### config.mk
export PLATFORM = asap7
export DESIGN_NAME = srs_symb_sched
export DESIGN_NICKNAME = d
export VERILOG_FILES = /design/src/rtl/srs_symb_sched_pkg.sv /design/src/rtl/srs_symb_sched.sv
export SDC_FILE = /design/constraint.sdc
export NUM_CORES = 1
export LEC_CHECK = 0
export ABC_AREA = 1
export ABC_CLOCK_PERIOD_IN_PS = 940
export BUFFER_PORTS_ARGS = -buffer_cell BUFx4_ASAP7_75t_R
export CORE_ASPECT_RATIO = 0.6
export CORE_MARGIN = 0.5
export CORE_UTILIZATION = 63
export CORNER = TC
export CTS_CLUSTER_SIZE = 40
export DETAILED_ROUTE_END_ITERATION = 7
export MAX_ROUTING_LAYER = M5
export PLACE_DENSITY = 0.89
export SYNTH_ARGS = -nofsm -noshare
export SYNTH_HDL_FRONTEND = slang
export SYNTH_SLANG_ARGS = --single-unit
### constraint.sdc
# times in ps, capacitances in fF
create_clock -name clk -period 940 [get_ports clk]
set_input_delay 94 -clock clk [delete_from_list [all_inputs] [get_ports clk]]
set_output_delay 94 -clock clk [all_outputs]
set_load 1 [all_outputs]
### src/rtl/srs_symb_sched_pkg.sv
// Shared types and helpers for the per-slot SRS symbol scheduler.
package srs_symb_sched_pkg;

    localparam int unsigned LAST_SYMB_DEF = 13;
    localparam int unsigned SYMB_W        = 4;
    localparam int unsigned IDX_W         = 2;
    localparam int unsigned SLOT_W        = 5;
    localparam int unsigned CNT_W         = 3;

    typedef enum logic [1:0] {
        ST_IDLE,
        ST_WAIT_SYM,
        ST_GEN,
        ST_FFT
    } state_e;

    // Symbol-count code to number of SRS symbols; 0 marks the illegal code.
    function automatic logic [CNT_W-1:0] symb_num_decode(input logic [1:0] code);
        case (code)
            2'b00:   return CNT_W'(1);
            2'b01:   return CNT_W'(2);
            2'b11:   return CNT_W'(4);
            default: return CNT_W'(0);
        endcase
    endfunction

endpackage

### src/rtl/srs_symb_sched.sv
// Per-slot SRS symbol scheduler: fires one SRS generation + IFFT per allocated
// symbol on its symbol tick, with deadline and watchdog supervision.
module srs_symb_sched
    import srs_symb_sched_pkg::*;
#(
    parameter int unsigned TO_W      = 12,
    parameter int unsigned LAST_SYMB = LAST_SYMB_DEF
) (
    input  logic              clk,
    input  logic              rst_n,
    input  logic              slot_start,
    input  logic [SLOT_W-1:0] n_slot_in,
    input  logic [1:0]        cfg_symb_num,
    input  logic [SYMB_W-1:0] cfg_start_symb,
    input  logic              symb_tick,
    input  logic [SYMB_W-1:0] symb_cnt,
    output logic              srs_start,
    output logic [IDX_W-1:0]  srs_symb_index,
    output logic [SLOT_W-1:0] srs_n_slot,
    input  logic              srs_done,
    output logic              ifft_start,
    input  logic              ifft_done,
    output logic              busy,
    output logic              done,
    output logic              err_cfg,
    output logic              err_ovr,
    output logic              err_to
);

    state_e              state_q, state_d;
    logic [IDX_W-1:0]    idx_q, idx_d;
    logic [CNT_W-1:0]    cnt_q, cnt_d;
    logic [SYMB_W-1:0]   start_symb_q, start_symb_d;
    logic [SLOT_W-1:0]   n_slot_q, n_slot_d;
    logic [IDX_W-1:0]    symb_index_q, symb_index_d;
    logic [TO_W-1:0]     wd_q, wd_d;
    logic                busy_q, busy_d;
    logic                srs_start_q, srs_start_d;
    logic                ifft_start_q, ifft_start_d;
    logic                done_q, done_d;
    logic                err_cfg_q, err_cfg_d;
    logic                err_ovr_q, err_ovr_d;
    logic                err_to_q, err_to_d;

    logic [CNT_W-1:0]    cfg_cnt_c;
    logic [SLOT_W-1:0]   cfg_last_c;
    logic                cfg_legal_c;
    logic                symb_match_c;
    logic                last_symb_c;

    // Legality uses a 5-bit sum so a start near the slot end cannot wrap.
    assign cfg_cnt_c    = symb_num_decode(cfg_symb_num);
    assign cfg_last_c   = SLOT_W'(cfg_start_symb) + SLOT_W'(cfg_cnt_c) - SLOT_W'(1);
    assign cfg_legal_c  = (cfg_cnt_c != '0) && (cfg_last_c <= SLOT_W'(LAST_SYMB));
    assign symb_match_c = symb_tick && (symb_cnt == SYMB_W'(start_symb_q + SYMB_W'(idx_q)));
    assign last_symb_c  = (idx_q == IDX_W'(cnt_q - CNT_W'(1)));

    always_comb begin
        state_d      = state_q;
        idx_d        = idx_q;
        cnt_d        = cnt_q;
        start_symb_d = start_symb_q;
        n_slot_d     = n_slot_q;
        symb_index_d = symb_index_q;
        wd_d         = wd_q;
        busy_d       = busy_q;
        srs_start_d  = 1'b0;
        ifft_start_d = 1'b0;
        done_d       = 1'b0;
        err_cfg_d    = 1'b0;
        err_ovr_d    = 1'b0;
        err_to_d     = 1'b0;

        case (state_q)
            ST_IDLE: begin
                if (slot_start) begin
                    if (cfg_legal_c) begin
                        cnt_d        = cfg_cnt_c;
                        start_symb_d = cfg_start_symb;
                        n_slot_d     = n_slot_in;
                        idx_d        = '0;
                        busy_d       = 1'b1;
                        state_d      = ST_WAIT_SYM;
                    end else begin
                        err_cfg_d = 1'b1;
                    end
                end
            end
            ST_WAIT_SYM: begin
                if (slot_start) begin
                    err_ovr_d = 1'b1;
                    busy_d    = 1'b0;
                    state_d   = ST_IDLE;
                end else if (symb_match_c) begin
                    srs_start_d  = 1'b1;
                    symb_index_d = idx_q;
                    wd_d         = '0;
                    state_d      = ST_GEN;
                end
            end
            ST_GEN: begin
                if (slot_start || symb_tick) begin
                    err_ovr_d = 1'b1;
                    busy_d    = 1'b0;
                    state_d   = ST_IDLE;
                end else if (srs_done) begin
                    ifft_start_d = 1'b1;
                    wd_d         = '0;
                    state_d      = ST_FFT;
                end else if (&wd_q) begin
                    err_to_d = 1'b1;
                    busy_d   = 1'b0;
                    state_d  = ST_IDLE;
                end else begin
                    wd_d = wd_q + TO_W'(1);
                end
            end
            ST_FFT: begin
                // A completion in the same cycle as the next tick still counts.
                if (slot_start) begin
                    err_ovr_d = 1'b1;
                    busy_d    = 1'b0;
                    state_d   = ST_IDLE;
                end else if (ifft_done) begin
                    if (last_symb_c) begin
                        done_d  = 1'b1;
                        busy_d  = 1'b0;
                        state_d = ST_IDLE;
                    end else begin
                        idx_d   = idx_q + IDX_W'(1);
                        state_d = ST_WAIT_SYM;
                    end
                end else if (symb_tick) begin
                    err_ovr_d = 1'b1;
                    busy_d    = 1'b0;
                    state_d   = ST_IDLE;
                end else if (&wd_q) begin
                    err_to_d = 1'b1;
                    busy_d   = 1'b0;
                    state_d  = ST_IDLE;
                end else begin
                    wd_d = wd_q + TO_W'(1);
                end
            end
            default: begin
                busy_d  = 1'b0;
                state_d = ST_IDLE;
            end
        endcase
    end

    always_ff @(posedge clk or negedge rst_n) begin
        if (!rst_n) begin
            state_q      <= ST_IDLE;
            idx_q        <= '0;
            cnt_q        <= '0;
            start_symb_q <= '0;
            n_slot_q     <= '0;
            symb_index_q <= '0;
            wd_q         <= '0;
            busy_q       <= 1'b0;
            srs_start_q  <= 1'b0;
            ifft_start_q <= 1'b0;
            done_q       <= 1'b0;
            err_cfg_q    <= 1'b0;
            err_ovr_q    <= 1'b0;
            err_to_q     <= 1'b0;
        end else begin
            state_q      <= state_d;
            idx_q        <= idx_d;
            cnt_q        <= cnt_d;
            start_symb_q <= start_symb_d;
            n_slot_q     <= n_slot_d;
            symb_index_q <= symb_index_d;
            wd_q         <= wd_d;
            busy_q       <= busy_d;
            srs_start_q  <= srs_start_d;
            ifft_start_q <= ifft_start_d;
            done_q       <= done_d;
            err_cfg_q    <= err_cfg_d;
            err_ovr_q    <= err_ovr_d;
            err_to_q     <= err_to_d;
        end
    end

    assign srs_start      = srs_start_q;
    assign srs_symb_index = symb_index_q;
    assign srs_n_slot     = n_slot_q;
    assign ifft_start     = ifft_start_q;
    assign busy           = busy_q;
    assign done           = done_q;
    assign err_cfg        = err_cfg_q;
    assign err_ovr        = err_ovr_q;
    assign err_to         = err_to_q;

endmodule

Word-level counts from Yosys, hierarchy flattened
Cells that the tools add are included.

Bits in registers: 36. Word-level logic and storage cells: 123. Output and inout bits: 14. Input port bits: 21.

Bitwise logic cells: 1. $lt $le $gt $ge: 1. Add/sub/neg operators: 6. Reduce and logical (&&, ||, !) cells: 15. Muxes and demuxes: 65. Eq/ne operators: 21.

Operator list (count): $mux 12 (8); $pmux 12 s3 (1); $mux 1 (35); $mux 2 (15); $ne 2x2->1 const B (11); $add 12x1->12 const B (1); $reduce_and 12->1 (1); $pmux 3 s3 (1); $reduce_and 3->1 (3); $pmux 2 s4 (1); $reduce_and 7->1 (1); $eq 2x2->1 const B (3); $ne 3x3->1 const B (2); $reduce_and 6->1 (1); $reduce_bool 3->1 (2); $add 4x3->5 (1); $le 5x4->1 const B (1); $reduce_and 5->1 (1); $sub 5x1->5 const B (1); $add 4x2->4 (1); $eq 2x1->1 const B (2); $eq 4x4->1 (1); $logic_not 2->1 (2); $ne 4x4->1 const B (1); 11 further kinds (12).

Depth between registers and ports, before layout
Gate-level depths: netlist (run 1).

Word-level depth: 9. Gate-level depth with buffers: 11. Depth with buffers taken out: 10.

Worst setup path before layout (run 1)
Ideal clock, no wire load.

Path type: register to register. From: register idx_q[0]. To: register wd_q[2]. Arrival time: 341.9 ps. Buffers on the path: 1. Cell stages (with the launch flop): 12. Required time: 911.4 ps. Setup time: 28.6 ps. Slack: 569.4 ps. Period minus slack after synthesis: 370.6 ps. Cells stage by stage: DFFASRHQNx1 -> BUFx12f -> NOR2x1 -> INVx1 -> FAx1 -> OAI21x1 -> NOR2x1 -> NAND2x1 -> NOR2x1 -> AOI21x1 -> NOR2x2 -> OAI21x1.

Word-level cells in the longest chain between the ends: 5.

RTL lines: start, declared (RTL line srs_symb_sched.sv:31) `logic [IDX_W-1:0] idx_q, idx_d;`; start signal, assigned (RTL line srs_symb_sched.sv:170) `idx_q <= idx_d;`; $add 4x2->4 (RTL line srs_symb_sched.sv:55) `assign symb_match_c = symb_tick && (symb_cnt == SYMB_W'(start_symb_q + SYMB_W'(idx_q)));`; $eq 4x4->1 (RTL line srs_symb_sched.sv:55); $logic_and 1x1->1 (RTL line srs_symb_sched.sv:55); $ne 2x2->1 (no source line); $reduce_and 7->1 (no source line); end signal, assigned (RTL line srs_symb_sched.sv:175) `wd_q <= wd_d;`; end, declared (RTL line srs_symb_sched.sv:36) `logic [TO_W-1:0] wd_q, wd_d;`.

No other way between the ends. A chain may end at the register's enable or synchronous reset.

Worst setup path after layout (run 1)
From: register idx_q[0]. To: register wd_q[8].

The elaborated chain is that of the path after synthesis.

==> impl_metrics.toml, run 1 <==
[run_status]
outcome = "finished, final reports clean"

[logic_synthesis]
avgSynthCellArea_um2 = 0.1320
synth_top_cell_by_area = "DFFASRHQNx1"
synth_comb_area_leader = "simple AND/OR/NAND/NOR gates"
synth-xor-area-share_pct = 5.343
synthSimpleGateAreaFrac_pct = 25.12
ys_async_sr_fraction_pct = 100.0
ys.flop_type = "DFFASRHQNx1"
synth.distinct_cells = 30
synthCells = 277
ys_seq_area_share_pct = 37.32
synth.cell_area_um2 = 36.57
synth_warnings = 1
yosys-top-cells-area = "DFFASRHQNx1, OAI21x1, NAND2x1"
synth_top_area_share_pct = 37.32
synth_compound_area_share_pct = 23.56
synth_fa_ha_area_share_pct = 0.5582
ys_seq_elements = 36

[critical_path]
cp_slowest_cell = "DFFASRHQNx1"
required_ps = 972
worstPathArrival_ps = 451
crit_top_cell = "NOR2x1"
end_kind = "register"
crit_type = "reg -> reg"
slowest_delay_ps = 102
start_kind = "register"
cp_cell_sequence = "NOR2x1 -> INVx1 -> FAx1 -> OAI21x1 -> NOR2x1 -> NAND2x1 -> NOR2x1 -> AOI21x1 -> NOR2x2 -> OAI21x1"
crit_path_max_fanout = 9

[finish]
fillCellCount = 283
synthToLayoutAreaGrowth_pct = 17.06
fin_area_um2 = 42.81
ff_latch_area_um2 = 13.65
antenna_cells = 0
drive_above_1_share_pct = 22.06
final_core_util_pct = 77.24
fin_nets = 370
multi_input_area_um2 = 19.96

[pwr]
powerDensity_nw_per_um2 = 4592
p_leak_nw = 30.36
ir_drop_v = 0.002131
total_power_mw = 0.1966

[min_path]
hp-class = "in -> async"

[floorplanning]
coreArea_um2 = 55.42
fp.dieH_um = 6.901
die_w_um = 10.84
ios = 35
die_area_um2 = 74.77
num_rows = 21
start_util_pct = 65.98

[place]
placed_area_um2 = 42.12
gp_congestion = 0.5820
pre_cts_ws_ps = 529.7
dpl.hpwl_um = 480.2
portBuffers = 34

[timing]
fmax_mhz = 2388
worst_slew_margin_rel_pct = 56.23
finalHoldViolCount = 0
fin_crit_sh_pct = 44.54
setup_ws_ps = 521.3
min_period_ps = 418.7
drv_slew = 0
finClkSkew_ps = 4.287
rsz0062_at_grt = "false"
finalSetupTns_ps = 0
setup_viol = 0
worstMarginPinSlew_ps = 140.1

[route]
avgRoutedWirePerCell_um = 1.522
drt-total-wl_um = 595
vias = 2474
ant_nets = 0
dr.pass1.iters = 2
viasPerCell = 6.327
dr.first_iter.drc_count = 68
drc_errors = 0

[global_routing]
first_global_vias = 2261
grt_pass1_wl_mm = 1.028
grt_max_degree = 37
gr-total-overflow = 0
grtUsageTotal_pct = 13.63
grtUsagem3_pct = 17.32
top_usage_layer = "M2"
use_m2_pct = 29.44
use_m4_pct = 3.118

[cts]
cts_tree = "done"
root_buffer = "BUFx2"
cts_setup_buffers = 0
cts_buffer_depth = 2
cts.sinks = 36
path_clk_slew_ps = 32
post_cts_resized = 0
cts_max_level = 2
cts_buffers = 5
hold_buffers = 0
clock_latency_ps = 52

[run]
drv_cap = 0
==> stage by stage <==
step                hold WS, ps  instances
floorplan                 54.71        312
global placement          56.13        383
detailed placement        56.76        383
CTS                       51.08        391
global route              48.01        391
finish                    50.89        391
==> kinds of logic after synthesis <==
kind of cell | count (synthesis)
AOI/OAI and AO/OA | 77
xor gates and xnor gates | 12
adders and majority gates | 1
buffers and inverters | 55
DFF | 36
other | 1
and+or+nand+nor | 95
==> power by group <==
group / internal [mW] / total, mW / switching, mW
Sequential: 0.0511 / 0.0650 / 0.0139
Clock: 0.0110 / 0.0252 / 0.0141
Combinational: 0.0446 / 0.106 / 0.0618
==> area by class of cell <==
type | instances | share of cell area, %
Clock buffer | 8 | 1.601
Timing Repair Buffer | 34 | 8.106
Tie cell | 36 | 3.678
Tap cell | 42 | 2.861
Multi-Input combinational cell | 185 | 46.63
Sequential cell | 36 | 31.88
Inverter | 50 | 5.245
==> critical path, delay by kind of cell (launching register included) <==
kind                     cells  cell delay [ps]
buffers and inverters        1               18
AO/OA/AOI/OAI                3               80
adder cells (fa/ha/maj)      1               76
flip-flops                   1              102
AND/OR/NAND/NOR              5              120
==> sequential cells by signal, indices dropped and copies added, names as in the netlist <==
name / flops
busy: 1
cnt_q: 2
done: 1
err_cfg: 1
err_ovr: 1
err_to: 1
idx_q: 2
ifft_start: 1
srs_n_slot: 5
srs_start: 1
srs_symb_index: 2
start_symb_q: 4
state_q: 2
wd_q: 12
==> placed cells by master, fill, tap and decap left out, drive strengths merged <==
master	Yosys	layout
INV	50	50
OR4	2	2
OR2	1	1
AOI211	1	1
AOI21	12	12
XOR2	8	8
DFFASRHQN	36	36
AO21	14	14
NAND2	40	40
BUF	5	42
NOR3	2	2
XNOR2	4	4
OA21	1	1
TIEHI	1	36
AND2	11	11
NAND3	2	2
FA	1	1
NOR2	30	30
OAI21	49	49
AND3	7	7
==> cells in the mapped netlist, types with 2 or more instances <==
cell,instances
AND2x2,10
AND3x1,7
AO21x1,14
AOI21x1,12
BUFx3,3
DFFASRHQNx1,36
INVx1,46
INVx2,4
NAND2x1,37
NAND2x2,3
NAND3x1,2
NOR2x1,27
NOR2x2,3
OAI21x1,49
XNOR2x2,3
XOR2x2,7
==> layer usage <==
metal  share of wire (%)  wire (um)
M7                     0          0
M6                     0          0
M5                   2.4         14
M4                    13         79
M3                    43        254
M2                    42        247
==> path summary, 6_finish.rpt <==
check,startpoint,endpoint,slack [ps],depth (start not counted)
setup / recovery,idx_q[0],wd_q[8],521,10
hold / removal,rst_n,srs_n_slot[4],51,1
setup reg to reg,idx_q[0],wd_q[8],521,10
hold reg to reg,srs_n_slot[4],srs_n_slot[4],55,1
max in group asynchronous,rst_n,srs_symb_index[1],861,1
min in group clk,srs_n_slot[4],srs_n_slot[4],55,1
Note: power is estimated with default switching activity, not from simulation.
==> run 2, diff against run 1 <==
ABC_CLOCK_PERIOD_IN_PS = 410   (was 940)
CORE_UTILIZATION = 59   (was 63)
PLACE_DENSITY = 0.84   (was 0.89)
clock period = 410 ps   (was 940 ps; I/O delays follow)
==> run 2 against run 1 <==
Against the previous run:
- sequential share of layout area down 0.29 points
- critical path depth stayed put
- final area grew 0.92%
- combinational power up 140%
- flip-flop and latch count is the same
- non-clock buffer count rose by 4
- register-to-register slack worse by 480 ps
- utilization is 5.2 points lower
- clock power is 130% higher
- global-route usage shrank 0.53 points
- critical path type unchanged
- highest routed layer unchanged
==> impl_metrics.toml, run 2 (synthesized netlist as in run 1, its figures left out) <==
[run_status]
outcome = "finished, final reports clean"

[floorplanning]
fp.dieH_um = 7.098
coreArea_um2 = 59.98
ios = 35
num_rows = 22
start_util_pct = 60.96
die_area_um2 = 79.24
die_w_um = 11.16

[finish]
layout_common_cells = "OAI21x1, INVx1, NAND2x1"
final_core_util_pct = 72.02
fin_nets = 374
drive_above_1_share_pct = 22.95
mostFrequentLayoutCell = "OAI21x1"
synthToLayoutAreaGrowth_pct = 18.14
largest_reg_flops = 12
top_register = "wd_q"
instances_no_fill = 397
antenna_cells = 0

[critical_path]
start_kind = "register"
worstPathArrival_ps = 401
end_kind = "register"
required_ps = 443
crit_type = "reg -> reg"
crit_path_max_fanout = 8

[route]
drc_errors = 0
dr.first_iter.drc_count = 43
dr.pass1.iters = 3
vias = 2480
viasPerCell = 6.247
drt-total-wl_um = 586
routed-wl-m3_um = 239
wl_m2_um = 253
ant_nets = 0
avgRoutedWirePerCell_um = 1.476
dr_wl_m4_um = 75

[timing]
setup_viol = 0
finalHoldViolCount = 0
fmax_mhz = 2719
worst_slew_margin_rel_pct = 58.38
drv_slew = 0
fin_crit_sh_pct = 89.69
finalSetupTns_ps = 0
min_period_ps = 367.7
rsz0062_at_grt = "false"
hold_ws_ps = 10.94
worstMarginPinSlew_ps = 133.2
finClkSkew_ps = 4.298

[pwr]
powerDensity_nw_per_um2 = 10510
total_power_mw = 0.4541
power.share.sequential_pct = 31.4
p_leak_nw = 30.92
p_clk_share_pct = 12.8
intPower_mw = 0.2482
p_sw_mw = 0.2058
switching_share_pct = 45.33
combPwrFrac_pct = 55.8
ir_drop_v = 0.004916

[run]
drv_cap = 0

[min_path]
hp-class = "in -> reg"

[global_routing]
grt_pass1_wl_mm = 1.005
grtUsageTotal_pct = 13.10
grt_max_degree = 37
gr-total-overflow = 0
first_global_vias = 2266

[cts]
cts_tree = "done"
clock_latency_ps = 52
cts_setup_buffers = 0
root_buffer = "BUFx2"
cts_buffer_depth = 2
cts.sinks = 36
cts_max_level = 2
path_clk_slew_ps = 32
cts_buffers = 5

[place]
gp_congestion = 0.5825
portBuffers = 34
dpl.hpwl_um = 479.3
dp.cells = 388
[run 2: path summary, 6_finish.rpt]
check / from / to / slack, ps / depth (start not counted)
min in group asynchronous: rst_n / srs_n_slot[1] / 12 / 2
hold / removal: n_slot_in[2] / srs_n_slot[2] / 11 / 3
setup / recovery: start_symb_q[0] / wd_q[8] / 42 / 10
setup reg to reg: start_symb_q[0] / wd_q[8] / 42 / 10
hold reg to reg: srs_n_slot[3] / srs_n_slot[3] / 54 / 1
max in group asynchronous: rst_n / err_ovr / 366 / 2
[run 2: layer usage]
metal	vias to the layer above	track usage, %	part of all wire, %
M7	-	-	0
M6	0	-	0
M5	0	3.080	3.1
M4	29	3.083	13
M3	180	16.20	41
M2	1297	27.88	43
M1	974	-	-
[run 2: critical path, stage by stage (launching register included)]
cell,delay (ps)
DFFASRHQNx1,68
NOR2x1,21
INVx1,15
FAx1,73
OAI21x1,25
NOR2x1,20
NAND2x1,16
NOR2x1,15
AOI21x1,36
NOR2x2,37
OAI21x1,20
[run 2: repair_timing]
item	in CTS	in global routing
resized for setup	0	0
hold buffers	1	0
hold endpoints to repair	8	0
[run 2: area by class of cell]
cell class	count	area (um^2)
Clock buffer	8	0.6853
Fill cell	327	16.78
Multi-Input combinational cell	185	19.96
Timing Repair Buffer	38	3.805
Inverter	50	2.245
Tap cell	44	1.283
Tie cell	36	1.575
Sequential cell	36	13.65
[run 2: power by group through the flow]
stage               Combinational (mW)  Sequential, mW  Clock (mW)
global placement                 0.251           0.145           0
global route                     0.267           0.145      0.0624
CTS                              0.254           0.143      0.0587
finish                           0.253           0.143      0.0583
floorplan                        0.214           0.142           0
detailed placement               0.253           0.146           0
[run 2: per-stage QoR]
stage	area, um^2	setup slack [ps]
after floorplan	38.10	39.45
after detailed placement	42.44	43.25
after CTS	43.20	41.32
after global placement	42.44	52.92
final	43.20	42.28
after global routing	43.20	23.81
